==> src/rtl/instr_fetch_unit_if.sv <==
// Fetch unit bus bundle: instruction-memory request/response, decode handshake and redirect.
interface instr_fetch_unit_if;
  logic        imem_req_valid;
  logic        imem_req_ready;
  logic [63:0] imem_req_addr;
  logic        imem_resp_valid;
  logic [31:0] imem_resp_data;
  logic        imem_resp_err;
  logic        instr_valid;
  logic        instr_ready;
  logic [31:0] instruction;
  logic [63:0] instr_pc;
  logic        instr_fault;
  logic        redirect_valid;
  logic [63:0] redirect_pc;

  modport master (
    output imem_req_valid, imem_req_addr, instr_valid, instruction, instr_pc, instr_fault,
    input  imem_req_ready, imem_resp_valid, imem_resp_data, imem_resp_err, instr_ready,
           redirect_valid, redirect_pc
  );

  modport slave (
    input  imem_req_valid, imem_req_addr, instr_valid, instruction, instr_pc, instr_fault,
    output imem_req_ready, imem_resp_valid, imem_resp_data, imem_resp_err, instr_ready,
           redirect_valid, redirect_pc
  );
endinterface

==> src/rtl/instr_fetch_unit.sv <==
// Instruction fetch front end: credit-limited word requests, in-order responses buffered
// with their PC in a small queue toward decode, with redirect flush and fault halt.
module instr_fetch_unit #(
  parameter logic [63:0] RESET_PC = 64'h0,
  parameter int unsigned DEPTH    = 4
) (
  input logic                clk,
  input logic                rst,
  instr_fetch_unit_if.master bus
);
  localparam int unsigned PW = $clog2(DEPTH);
  localparam int unsigned CW = PW + 1;
  localparam logic [CW+1:0] DepthW = DEPTH[CW+1:0];

  typedef enum logic [0:0] {StRun, StHalt} state_e;

  state_e        state_q;
  logic [63:0]   fetch_pc_q, resp_pc_q;
  logic [CW-1:0] outstanding_q, drop_q, count_q;
  logic [PW-1:0] wr_ptr_q, rd_ptr_q;
  logic [31:0]   word_q  [DEPTH];
  logic [63:0]   pc_q    [DEPTH];
  logic          fault_q [DEPTH];

  logic [CW+1:0] used;
  logic          credit, req_valid, req_fire, pop;
  logic          resp_drop, resp_halt, resp_keep;
  logic [63:0]   target;

  always_comb begin
    used      = {2'b00, outstanding_q} + {2'b00, drop_q} + {2'b00, count_q};
    credit    = used < DepthW;
    req_valid = !rst && (state_q == StRun) && credit && !bus.redirect_valid;
    req_fire  = req_valid && bus.imem_req_ready;
    pop       = (count_q != '0) && bus.instr_ready;
    // A response arriving with a redirect is charged to the pre-redirect counters.
    resp_drop = bus.imem_resp_valid && ((drop_q != '0) || bus.redirect_valid);
    resp_halt = bus.imem_resp_valid && !resp_drop && (state_q == StHalt);
    resp_keep = bus.imem_resp_valid && !resp_drop && (state_q == StRun);
    target    = bus.redirect_pc & ~64'h3;
  end

  assign bus.imem_req_valid = req_valid;
  assign bus.imem_req_addr  = fetch_pc_q;
  assign bus.instr_valid    = count_q != '0;
  assign bus.instruction    = word_q[rd_ptr_q];
  assign bus.instr_pc       = pc_q[rd_ptr_q];
  assign bus.instr_fault    = fault_q[rd_ptr_q];

  always_ff @(posedge clk) begin
    if (rst) begin
      state_q       <= StRun;
      fetch_pc_q    <= RESET_PC;
      resp_pc_q     <= RESET_PC;
      outstanding_q <= '0;
      drop_q        <= '0;
      count_q       <= '0;
      wr_ptr_q      <= '0;
      rd_ptr_q      <= '0;
      for (int unsigned i = 0; i < DEPTH; i++) begin
        word_q[i]  <= '0;
        pc_q[i]    <= '0;
        fault_q[i] <= 1'b0;
      end
    end else begin
      if (req_fire) begin
        fetch_pc_q <= fetch_pc_q + 64'd4;
      end
      if (resp_keep) begin
        word_q[wr_ptr_q]  <= bus.imem_resp_data;
        pc_q[wr_ptr_q]    <= resp_pc_q;
        fault_q[wr_ptr_q] <= bus.imem_resp_err;
        wr_ptr_q          <= wr_ptr_q + PW'(1);
        resp_pc_q         <= resp_pc_q + 64'd4;
        if (bus.imem_resp_err) begin
          state_q <= StHalt;
        end
      end
      if (pop) begin
        rd_ptr_q <= rd_ptr_q + PW'(1);
      end
      count_q       <= count_q + CW'(resp_keep) - CW'(pop);
      outstanding_q <= outstanding_q + CW'(req_fire) - CW'(resp_keep || resp_halt);
      drop_q        <= drop_q - CW'(resp_drop);

      // Redirect overrides all of the above: every kept request becomes a dropped one.
      if (bus.redirect_valid) begin
        state_q       <= StRun;
        fetch_pc_q    <= target;
        resp_pc_q     <= target;
        outstanding_q <= '0;
        drop_q        <= drop_q + outstanding_q + CW'(req_fire) - CW'(bus.imem_resp_valid);
        count_q       <= '0;
        rd_ptr_q      <= wr_ptr_q;
      end
    end
  end
endmodule

==> src/flat_wrapper.sv <==
// flat-port wrapper written by rule: the top's interface ports become plain ports
module instr_fetch_unit_flat 
#(
  parameter logic [63:0] RESET_PC = 64'h0,
  parameter int unsigned DEPTH    = 4
)
  (clk, rst, bus_imem_req_valid, bus_imem_req_addr, bus_instr_valid, bus_instruction, bus_instr_pc, bus_instr_fault, bus_imem_req_ready, bus_imem_resp_valid, bus_imem_resp_data, bus_imem_resp_err, bus_instr_ready, bus_redirect_valid, bus_redirect_pc);
  instr_fetch_unit_if bus_i ();
  input logic clk;
  input logic rst;
  output wire logic [$bits(bus_i.imem_req_valid)-1:0] bus_imem_req_valid;
  output wire logic [$bits(bus_i.imem_req_addr)-1:0] bus_imem_req_addr;
  output wire logic [$bits(bus_i.instr_valid)-1:0] bus_instr_valid;
  output wire logic [$bits(bus_i.instruction)-1:0] bus_instruction;
  output wire logic [$bits(bus_i.instr_pc)-1:0] bus_instr_pc;
  output wire logic [$bits(bus_i.instr_fault)-1:0] bus_instr_fault;
  input wire logic [$bits(bus_i.imem_req_ready)-1:0] bus_imem_req_ready;
  input wire logic [$bits(bus_i.imem_resp_valid)-1:0] bus_imem_resp_valid;
  input wire logic [$bits(bus_i.imem_resp_data)-1:0] bus_imem_resp_data;
  input wire logic [$bits(bus_i.imem_resp_err)-1:0] bus_imem_resp_err;
  input wire logic [$bits(bus_i.instr_ready)-1:0] bus_instr_ready;
  input wire logic [$bits(bus_i.redirect_valid)-1:0] bus_redirect_valid;
  input wire logic [$bits(bus_i.redirect_pc)-1:0] bus_redirect_pc;
  assign bus_imem_req_valid = bus_i.imem_req_valid;
  assign bus_imem_req_addr = bus_i.imem_req_addr;
  assign bus_instr_valid = bus_i.instr_valid;
  assign bus_instruction = bus_i.instruction;
  assign bus_instr_pc = bus_i.instr_pc;
  assign bus_instr_fault = bus_i.instr_fault;
  assign bus_i.imem_req_ready = bus_imem_req_ready;
  assign bus_i.imem_resp_valid = bus_imem_resp_valid;
  assign bus_i.imem_resp_data = bus_imem_resp_data;
  assign bus_i.imem_resp_err = bus_imem_resp_err;
  assign bus_i.instr_ready = bus_instr_ready;
  assign bus_i.redirect_valid = bus_redirect_valid;
  assign bus_i.redirect_pc = bus_redirect_pc;
  instr_fetch_unit #(.RESET_PC(RESET_PC), .DEPTH(DEPTH)) u_core (.clk(clk), .rst(rst), .bus(bus_i));
endmodule
==> config.mk <==
export PLATFORM = asap7
export DESIGN_NAME = instr_fetch_unit_flat
export DESIGN_NICKNAME = d
export VERILOG_FILES = /design/src/rtl/instr_fetch_unit_if.sv /design/src/rtl/instr_fetch_unit.sv /design/src/flat_wrapper.sv
export SDC_FILE = /design/constraint.sdc
export NUM_CORES = 1
export LEC_CHECK = 0
export BUFFER_PORTS_ARGS = -buffer_cell BUFx2_ASAP7_75t_R
export CAP_MARGIN = 5
export CORE_AREA = 0.5 0.5 26.4 26.6
export CORNER = BC
export DETAILED_ROUTE_END_ITERATION = 10
export DIE_AREA = 0 0 26.9 27.1
export GPL_TIMING_DRIVEN = 0
export PLACE_DENSITY = 0.83
export SLEW_MARGIN = 20
export SYNTH_ARGS = -nofsm -noshare
export SYNTH_HDL_FRONTEND = slang
export SYNTH_SLANG_ARGS = --single-unit
==> constraint.sdc <==
# times in ps, capacitances in fF
create_clock -name clk -period 410 [get_ports clk]
set_input_delay 20.5 -clock clk [delete_from_list [all_inputs] [get_ports clk]]
set_output_delay 20.5 -clock clk [all_outputs]
set_load 1 [all_outputs]
==> flow_summary.json, run 1 <==
{
  "status": "finished, violations left",
  "violations": "hold timing",
  "row_count": 96,
  "via_per_inst": 8.43,
  "cap_violations": 0,
  "yosysSeqAreaShare": 0.393,
  "cts_buffers": 26,
  "maxSlewViolCount": 0,
  "syn_to_final_growth_pct": 17.2,
  "hp-class": "primary input to flip-flop",
  "clkLatencyLatePin_ps": 81,
  "gp_congestion": 0.621,
  "cp.arrival_ps": 434,
  "design.core.area_um2": 669,
  "min_from": "bus_imem_resp_valid",
  "rr_worst_depth": 13,
  "drt_iter0_markers": 844,
  "drive_gt1_frac": 0.375,
  "cts_buffer_depth": 3,
  "cp.required_ps": 484,
  "cts_tree": "built",
  "layout_min_cycle_time_ps": 360,
  "setup_tns_ps": 0,
  "leakage_nw": 289,
  "max-vdd-ir-drop_v": 0.00599,
  "cp-start-kind": "flip-flop",
  "wl_m3_mm": 5.74,
  "synth_area_um2": 386,
  "grt_pass1_wl_mm": 16.8,
  "fp.dieH_um": 27.1,
  "postSynthCellCount": 3073,
  "diodes": 0,
  "rsz0062_at_grt": "false",
  "drc": 0,
  "wl_m4_mm": 1.90,
  "finalHoldViolations": 1,
  "synth_fa_ha_area_frac": 0.00261,
  "dr.pass1.iters": 4,
  "grt_max_degree": 27,
  "fmax_mhz": 2780,
  "yosysUniqueCellTypes": 36,
  "drt-total-wl_mm": 11.5,
  "io_pins": 266,
  "cts_hold_buffers": 400,
  "grt_remaining_overflow": 0,
  "async_reset_ff_frac": 0,
  "synth.avg_cell_area_um2": 0.125,
  "h-tree-depth": 1,
  "setup_violations": 0,
  "port_buffers": 258,
  "cts_resized": 0,
  "worstHoldPathCells": 5,
  "dp_hpwl_mm": 8.19,
  "postCtsSetupRepairBufs": 0,
  "track_usage": 0.182,
  "ys_ff_latch": 520,
  "avgRoutedWirePerCell_um": 2.85,
  "vias": 33900,
  "initial_core_util": 0.576,
  "synth-main-ff-cell": "DFFHQNx1",
  "nNetsFinal": 3868,
  "cp-startpoint": "u_core.drop_q[1]$_SDFF_PP0_",
  "finalCritPeriodShare": 0.877,
  "first_global_vias": 30500,
  "synth_comb_area_leader": "compound AO/OA/AOI/OAI gates",
  "maxSlewHeadroom": 0.710,
  "end_kind": "flip-flop",
  "cts.reportedPaths.clkPinSlew_ps": 18,
  "ys_warn_count": 1,
  "dieArea_um2": 729,
  "power_mw": 4.22,
  "worst-setup-path-type": "flip-flop to flip-flop",
  "die_w_um": 26.9,
  "power_density_nw_per_um2": 9330,
  "antenna_left": 0,
  "synth-simple-area-share": 0.186,
  "synth_xor_area_frac": 0.0133,
  "whs_ps": -0.387,
  "max_slew.worst_pin.slew_ps": 92.6,
  "synth_compound_area_frac": 0.308,
  "cp_max_fo": 10,
  "m2_length_mm": 3.38,
  "cts.sinks": 520,
  "r2r_start": "u_core.drop_q[1]$_SDFF_PP0_",
  "cts_root_buf": "BUFx8",
  "fin_skew_ps": 12.7
}
## logic make-up (layout without fill, tap and decap cells)
group                      after synthesis  in the layout
and+or+nand+nor                        789            789
AOI/OAI and AO/OA                     1088           1088
xor gates and xnor gates                32             32
buffers and inverters                  637           1343
adders and majority gates                6              6
DFF                                    520            520
other                                    1              4
## final timing paths
check	endpoint	slack [ps]
setup / recovery	u_core.drop_q[2]$_SDFF_PP0_	50
hold / removal	u_core.state_q$_SDFFE_PP0P_	-0.4
setup reg to reg	u_core.drop_q[2]$_SDFF_PP0_	50
hold reg to reg	u_core.pc_q[3][15]$_DFFE_PP_	36
## through the flow
stage / hold WS (ps) / utilization / instance area [µm²] / instances / setup slack, ps
2_1_floorplan: 21.9 / - / 386 / 3076 / 86.3
3_3_place_gp: 35.2 / 0.615 / 412 / 3575 / 56.0
3_5_place_dp: 35.6 / 0.615 / 412 / 3575 / 54.6
4_1_cts: 0.223 / 0.675 / 452 / 4023 / 58.6
5_1_grt: 0.390 / 0.675 / 452 / 4023 / 46.4
6_report: -0.387 / 0.675 / 452 / 4023 / 50.3
## cell usage after synthesis, types with 32 or more instances
cell type,instances,area [µm²]
OAI21x1,282,32.9
OA211x2,120,14.0
AOI21x1,32,3.73
INVx1,321,14.0
NAND2x1,169,14.8
BUFx2,304,22.2
AO21x1,280,24.5
OAI22x1,36,5.25
AND2x2,37,3.24
OA21x2,176,18.0
OR4x1,73,7.45
DFFHQNx1,520,152
AO32x1,110,12.8
OR3x1,260,22.7
NOR2x1,161,14.1
## where the power goes
part / switching [mW] / leakage, nW / internal (mW) / total (mW)
clock: 0.692 / 10.4 / 0.700 / 1.39
sequential: 0.0523 / 85.3 / 2.01 / 2.06
combinational: 0.412 / 193 / 0.353 / 0.765
## worst max-delay path, stage by stage, from the launching register on
cell and delay, ps:
DFFHQNx1 37, BUFx2 23, MAJx2 24, AND4x1 33, NAND2x1 11, BUFx2 28, BUFx2 38, MAJx2 31
FAx1 18, XOR2x2 30, XNOR2x2 27, NAND2x1 8, OA211x2 21, OA21x2 16
## cells in the final DEF (no fill, tap or decap), drive strengths merged
master and instances:
AND2 37, AND3 14, AND4 10, AND5 5, AO21 280, AO22 27, AO221 8, AO32 110
AOI21 32, AOI211 5, AOI22 8, BUF 1015, CKINVDC 1, DFFHQN 520, FA 3, INV 327
MAJ 3, NAND2 169, NAND3 1, NOR2 161, NOR3 5, OA21 176, OA211 120, OA222 1
OA31 3, OAI21 282, OAI22 36, OR2 25, OR3 260, OR4 73, OR5 29, TIELO 4
XNOR2 23, XOR2 9
## metal layers
| metal | track usage | share of wire | vias up |
|---|---|---|---|
| M1 | - | - | 12000 |
| M2 | 0.400 | 0.30 | 17900 |
| M3 | 0.392 | 0.50 | 3537 |
| M4 | 0.0495 | 0.17 | 455 |
| M5 | 0.0418 | 0.037 | 8 |
| M6 | 0 | 0.00044 | 0 |
| M7 | 0 | 0 | - |
## cell type report
type	instances	area [µm²]
Buffer	316	23.3
Clock buffer	41	10.2
Clock inverter	7	0.831
Fill cell	3106	217
Inverter	321	14.0
Multi-Input combinational cell	1915	197
Sequential cell	520	152
Tap cell	241	7.03
Tie cell	4	0.175
Timing Repair Buffer	658	48.0
## state kept, by name, indices dropped and copies added (netlist names), named ones only
name and cells:
u_core.pc_q 248, u_core.state_q 1, u_core.fault_q 4, u_core.resp_pc_q 62
u_core.word_q 128, u_core.outstanding_q 3, u_core.count_q 3, u_core.drop_q 3
u_core.bus.imem_req_addr 62, u_core.rd_ptr_q 2, u_core.wr_ptr_q 2
No activity file was read; power rests on OpenSTA's default activity.
==> run 2, diff against run 1 <==
- CAP_MARGIN: 5 -> unset
- CORE_AREA: 0.5 0.5 26.4 26.6 -> 0.5 0.5 27.4 27.6
- DIE_AREA: 0 0 26.9 27.1 -> 0 0 27.9 28.1
- PLACE_DENSITY: 0.83 -> 0.81
- clock period: 410 -> 315 ps (I/O delays scaled with it)
==> flow_summary.json, run 2 (synthesis gave the netlist of run 1 again) <==
{
  "status": "finished clean",
  "via_per_inst": 8.17,
  "cts_buffer_depth": 3,
  "fmax_mhz": 3200,
  "cts_root_buf": "BUFx8",
  "avgRoutedWirePerCell_um": 2.72,
  "whs_ps": 1.04,
  "grt_max_degree": 26,
  "setup_violations": 0,
  "largest_reg_flops": 248,
  "max_slew.worst_pin.slew_ps": 82.4,
  "max-vdd-ir-drop_v": 0.0108,
  "cts.reportedPaths.clkPinSlew_ps": 19,
  "r2r_start": "u_core.bus.imem_req_addr[13]$_SDFFE_PP0P_",
  "syn_to_final_growth_pct": 18.0,
  "design.core.area_um2": 725,
  "grt_remaining_overflow": 0,
  "hp-class": "primary input to flip-flop",
  "cp.required_ps": 391,
  "worst-setup-path-type": "flip-flop to flip-flop",
  "io_pins": 266,
  "layout_common_cells": "BUFx2 (983), DFFHQNx1 (518), INVx1 (321)",
  "holdPathEnd": "u_core.bus.imem_req_addr[62]$_SDFFE_PP0P_",
  "clkLatencyLatePin_ps": 78,
  "m2_length_mm": 3.47,
  "die_w_um": 27.9,
  "fin_skew_ps": 8.83,
  "mostFrequentLayoutCell": "BUFx2",
  "gp_congestion": 0.595,
  "post-place-ws_ps": -25.8,
  "row_count": 100,
  "grt_pass1_wl_mm": 16.1,
  "setup_tns_ps": 0,
  "initial_core_util": 0.532,
  "finalHoldViolations": 0,
  "h-tree-depth": 1,
  "dr.pass1.iters": 4,
  "min_from": "bus_redirect_pc[62]",
  "top_regs": "u_core.pc_q: 248 flops, u_core.word_q: 128 flops",
  "cts_tree": "built",
  "fill_cells": 3623,
  "wl_m3_mm": 5.40,
  "cp.arrival_ps": 388,
  "wl_m4_mm": 1.87,
  "dp_cells": 3585,
  "cp_max_fo": 10,
  "track_usage": 0.164,
  "worstHoldPathCells": 7,
  "nNetsFinal": 3893,
  "vias": 33100,
  "fin_cells": 4058,
  "cts_buffers": 27,
  "layout_min_cycle_time_ps": 312,
  "maxSlewViolCount": 0,
  "maxSlewHeadroom": 0.743,
  "leakage_nw": 292,
  "drt-total-wl_mm": 11.0,
  "finalCritPeriodShare": 0.992,
  "r2r_slack_ps": 3,
  "dieArea_um2": 784,
  "rr_endpoint": "u_core.bus.imem_req_addr[39]$_SDFFE_PP0P_",
  "finish.utilization": 0.628,
  "fp.dieH_um": 28.1,
  "power_density_nw_per_um2": 12200,
  "end_kind": "flip-flop",
  "drc": 0,
  "antenna_left": 0,
  "dp_hpwl_mm": 7.88,
  "first_global_vias": 29000,
  "fin_ws_ps": 2.59,
  "cap_violations": 0,
  "drt_iter0_markers": 831,
  "diodes": 0,
  "rr_worst_depth": 9,
  "cts.sinks": 520,
  "port_buffers": 258,
  "regMostFlops": "u_core.pc_q",
  "cp-start-kind": "flip-flop",
  "drive_gt1_frac": 0.382,
  "cp-startpoint": "u_core.bus.imem_req_addr[13]$_SDFFE_PP0P_"
}
==> run 2: changes by cell type in the layout (fill, tap and decap cells not counted), sizes merged <==
cell,delta
BUF,+28
INV,-3
==> run 2: cell type report <==
cell class                      count  area [µm²]  area share
Tie cell                            4       0.175    0.000384
Multi-Input combinational cell   1915         197       0.433
Inverter                          321        14.0      0.0309
Clock inverter                      4       0.671     0.00147
Buffer                            316        23.5      0.0516
Sequential cell                   520         152       0.333
Clock buffer                       45        11.1      0.0244
Timing Repair Buffer              682        49.8       0.109
Tap cell                          251        7.32      0.0161
==> run 2: how the worst max path moves through the flow <==
stage / end / cells past startpoint
floorplan: u_core.drop_q[2]$_SDFF_PP0_ / 13
finish: u_core.bus.imem_req_addr[39]$_SDFFE_PP0P_ / 9
global route: u_core.drop_q[2]$_SDFF_PP0_ / 13
detailed placement: u_core.drop_q[2]$_SDFF_PP0_ / 13
CTS: u_core.drop_q[2]$_SDFF_PP0_ / 12
global placement: u_core.drop_q[2]$_SDFF_PP0_ / 13
==> run 2: timing repair <==
| item | CTS | global route |
|---|---|---|
| hold endpoints to repair | 266 | 0 |
| endpoints found under the setup margin | 31 | 53 |
| hold buffers | 421 | 0 |
| gates resized for setup | 7 | 8 |
| pin swaps | 0 | 1 |
| setup buffers | 1 | 2 |
==> run 2: stage by stage <==
stage	area [µm²]	total power, mW
floorplan	386	3.41
global placement	412	3.63
detailed placement	412	3.63
CTS	455	5.54
global route	455	5.66
finish	455	5.57
==> run 2: layer usage <==
metal / GRT usage / up-vias
M1: - / 12100
M2: 0.381 / 17700
M3: 0.339 / 3088
M4: 0.0495 / 292
M5: 0.0281 / 2
M6: 0 / 0
M7: 0 / -
==> run 2: critical path, stage by stage, from the launching register on <==
cell and delay (ps):
DFFHQNx1 54, OR4x1 47, OR3x1 40, OR4x2 47
BUFx2 31, OR3x1 33, AOI22x1 14, BUFx2 17
OAI21x1 7, BUFx2 15
==> run 2: where the power goes <==
group | internal [mW] | switching, mW | total, mW | leakage, nW
registers | 2.61 | 0.0669 | 2.68 | 85.4
logic | 0.469 | 0.532 | 1.00 | 195
clock network | 0.991 | 0.899 | 1.89 | 11.2
==> run 3, diff against run 2 <==
- PLACE_DENSITY: 0.81 -> 0.77
==> flow_summary.json, run 3 (synthesis gave the netlist of run 1 again) <==
{
  "h-tree-depth": 1,
  "dp_cells": 3585,
  "fin_cells": 4091,
  "rsz0062_at_grt": "false",
  "finalCritPeriodShare": 0.986,
  "regMostFlops": "u_core.pc_q",
  "status": "finished clean",
  "dieArea_um2": 784,
  "clkLatencyLatePin_ps": 78,
  "drt-total-wl_mm": 11.6,
  "first_global_vias": 30000,
  "netSwitchingPower_mw": 1.55,
  "seqPwrFrac": 0.465,
  "crit_slowest_cell": "OR4x1",
  "maxSlewViolCount": 0,
  "power_density_nw_per_um2": 12600,
  "cap_violations": 0,
  "largest_reg_flops": 248,
  "drt_iter0_markers": 804,
  "cts.sinks": 520,
  "clockPowerShare": 0.357,
  "p_comb_frac": 0.177,
  "fmax_mhz": 3220,
  "nNetsFinal": 3924,
  "max-vdd-ir-drop_v": 0.00955,
  "worstPathCellList": "OR4x1 > OR4x1 > OR4x2 > BUFx2 > OR3x1 > AOI22x1 > BUFx2 > OAI21x1 > BUFx2",
  "multi_input_area_um2": 197,
  "seq_area_um2": 152,
  "cp.required_ps": 396,
  "diodes": 0,
  "cts_buffer_depth": 3,
  "dp_hpwl_mm": 8.32,
  "die_w_um": 27.9,
  "drive_gt1_frac": 0.388,
  "track_usage": 0.172,
  "fin_skew_ps": 8.99,
  "initial_core_util": 0.532,
  "grt_pass1_wl_mm": 17.0,
  "syn_to_final_growth_pct": 19.0,
  "cts_buffers": 28,
  "cp_common_cell": "BUFx2",
  "finalHoldViolations": 0,
  "cp_max_fo": 10,
  "fin_ws_ps": 4.34,
  "io_pins": 266,
  "m2_length_mm": 3.60,
  "placed_cell_area_um2": 412,
  "cp.arrival_ps": 391,
  "cts.reportedPaths.clkPinSlew_ps": 23,
  "power_mw": 5.76,
  "leakage_nw": 296,
  "finish.utilization": 0.633,
  "max_slew.worst_pin.slew_ps": 91.9,
  "maxSlewHeadroom": 0.713,
  "drc": 0,
  "top_regs": "u_core.pc_q: 248 flops, u_core.word_q: 128 flops",
  "cts_root_buf": "BUFx8",
  "layout_min_cycle_time_ps": 311,
  "hp-class": "primary input to flip-flop",
  "avgRoutedWirePerCell_um": 2.83,
  "cp_top_family": "simple AND/OR/NAND/NOR gates",
  "grt_max_degree": 26,
  "port_buffers": 258,
  "mostFrequentLayoutCell": "BUFx2",
  "antenna_left": 0,
  "p_int_mw": 4.21,
  "setup_violations": 0,
  "design.core.area_um2": 725,
  "r2r_slack_ps": 4,
  "gp_congestion": 0.620,
  "cp-start-kind": "flip-flop",
  "layout_common_cells": "BUFx2 (1,005), DFFHQNx1 (515), INVx1 (321)",
  "worst-setup-path-type": "flip-flop to flip-flop",
  "crit_buf_inv": 3,
  "fp.dieH_um": 28.1,
  "end_kind": "flip-flop",
  "wl_m4_mm": 1.80,
  "row_count": 100,
  "post-place-ws_ps": -29.3,
  "wl_m3_mm": 5.83,
  "stdcell_area_um2": 459,
  "via_per_inst": 8.26,
  "fill_cells": 3549,
  "grt_remaining_overflow": 0,
  "dr.pass1.iters": 7,
  "slowest_delay_ps": 50,
  "p_sw_frac": 0.270,
  "vias": 33800,
  "cts_tree": "built"
}
==> run 3: changes by cell type in the layout (fill, tap and decap cells not counted), moves of 2 or more <==
cell | previous run | this run
DFFHQNx2 | 2 | 5
BUFx4f | 9 | 6
BUFx16f | 24 | 26
BUFx3 | 15 | 20
DFFHQNx1 | 518 | 515
INVx3 | 2 | 5
BUFx24 | 1 | 3
BUFx2 | 983 | 1005
==> run 3: layout make-up <==
cell class | instances | area share
tap | 251 | 0.0160
clock buffer | 44 | 0.0265
inverter | 321 | 0.0306
tie | 4 | 0.000381
timing repair buffer | 712 | 0.113
clock inverter | 8 | 0.00219
sequential | 520 | 0.331
multi-input combinational | 1915 | 0.429
buffer | 316 | 0.0514
==> run 3: final timing paths <==
| path | startpoint | end | depth (start not counted) |
|---|---|---|---|
| worst max-delay path | u_core.bus.imem_req_addr[4]$_SDFFE_PP0P_ | u_core.bus.imem_req_addr[39]$_SDFFE_PP0P_ | 9 |
| worst min-delay path | bus_redirect_pc[37] | u_core.bus.imem_req_addr[37]$_SDFFE_PP0P_ | 7 |
| worst max register to register | u_core.bus.imem_req_addr[4]$_SDFFE_PP0P_ | u_core.bus.imem_req_addr[39]$_SDFFE_PP0P_ | 9 |
| worst min register to register | u_core.pc_q[3][44]$_DFFE_PP_ | u_core.pc_q[3][44]$_DFFE_PP_ | 1 |
==> run 3: tightest hold or removal path, cell delays in order <==
cell     delay [ps]
BUFx2            10
BUFx2            12
BUFx2            13
BUFx2            16
INVx1             6
OA222x2          16
NOR2x1            6
==> run 3: per-stage QoR <==
stage,hold WS [ps],setup TNS (ps)
2_1_floorplan,17.2,0
3_3_place_gp,34.3,-323
3_5_place_dp,34.6,-363
4_1_cts,0.0752,0
5_1_grt,0.0573,0
6_report,1.34,0
==> run 3: layer usage <==
metal  GRT usage  vias to the layer above  share of wire
M7             0                        -              0
M6             0                        0              0
M5        0.0345                        2          0.032
M4        0.0404                      354           0.16
M3         0.367                     3190           0.50
M2         0.391                    18100           0.31
M1             -                    12200              -
==> run 3: timing repair <==
action,CTS,global route
cloned,0,0
setup buffers,3,5
endpoints found under the setup margin,51,72
resized for setup,11,8
hold buffers,442,4
endpoints found under the hold margin,267,6
pin swaps,0,1
==> run 3: power groups by stage <==
| stage | clock (mW) | combinational (mW) | sequential (mW) |
|---|---|---|---|
| after global placement | 0 | 0.863 | 2.76 |
| after detailed placement | 0 | 0.873 | 2.77 |
| final | 2.06 | 1.02 | 2.68 |
| after CTS | 2.04 | 0.994 | 2.68 |
| after floorplan | 0 | 0.653 | 2.76 |
| after global routing | 2.11 | 1.05 | 2.68 |
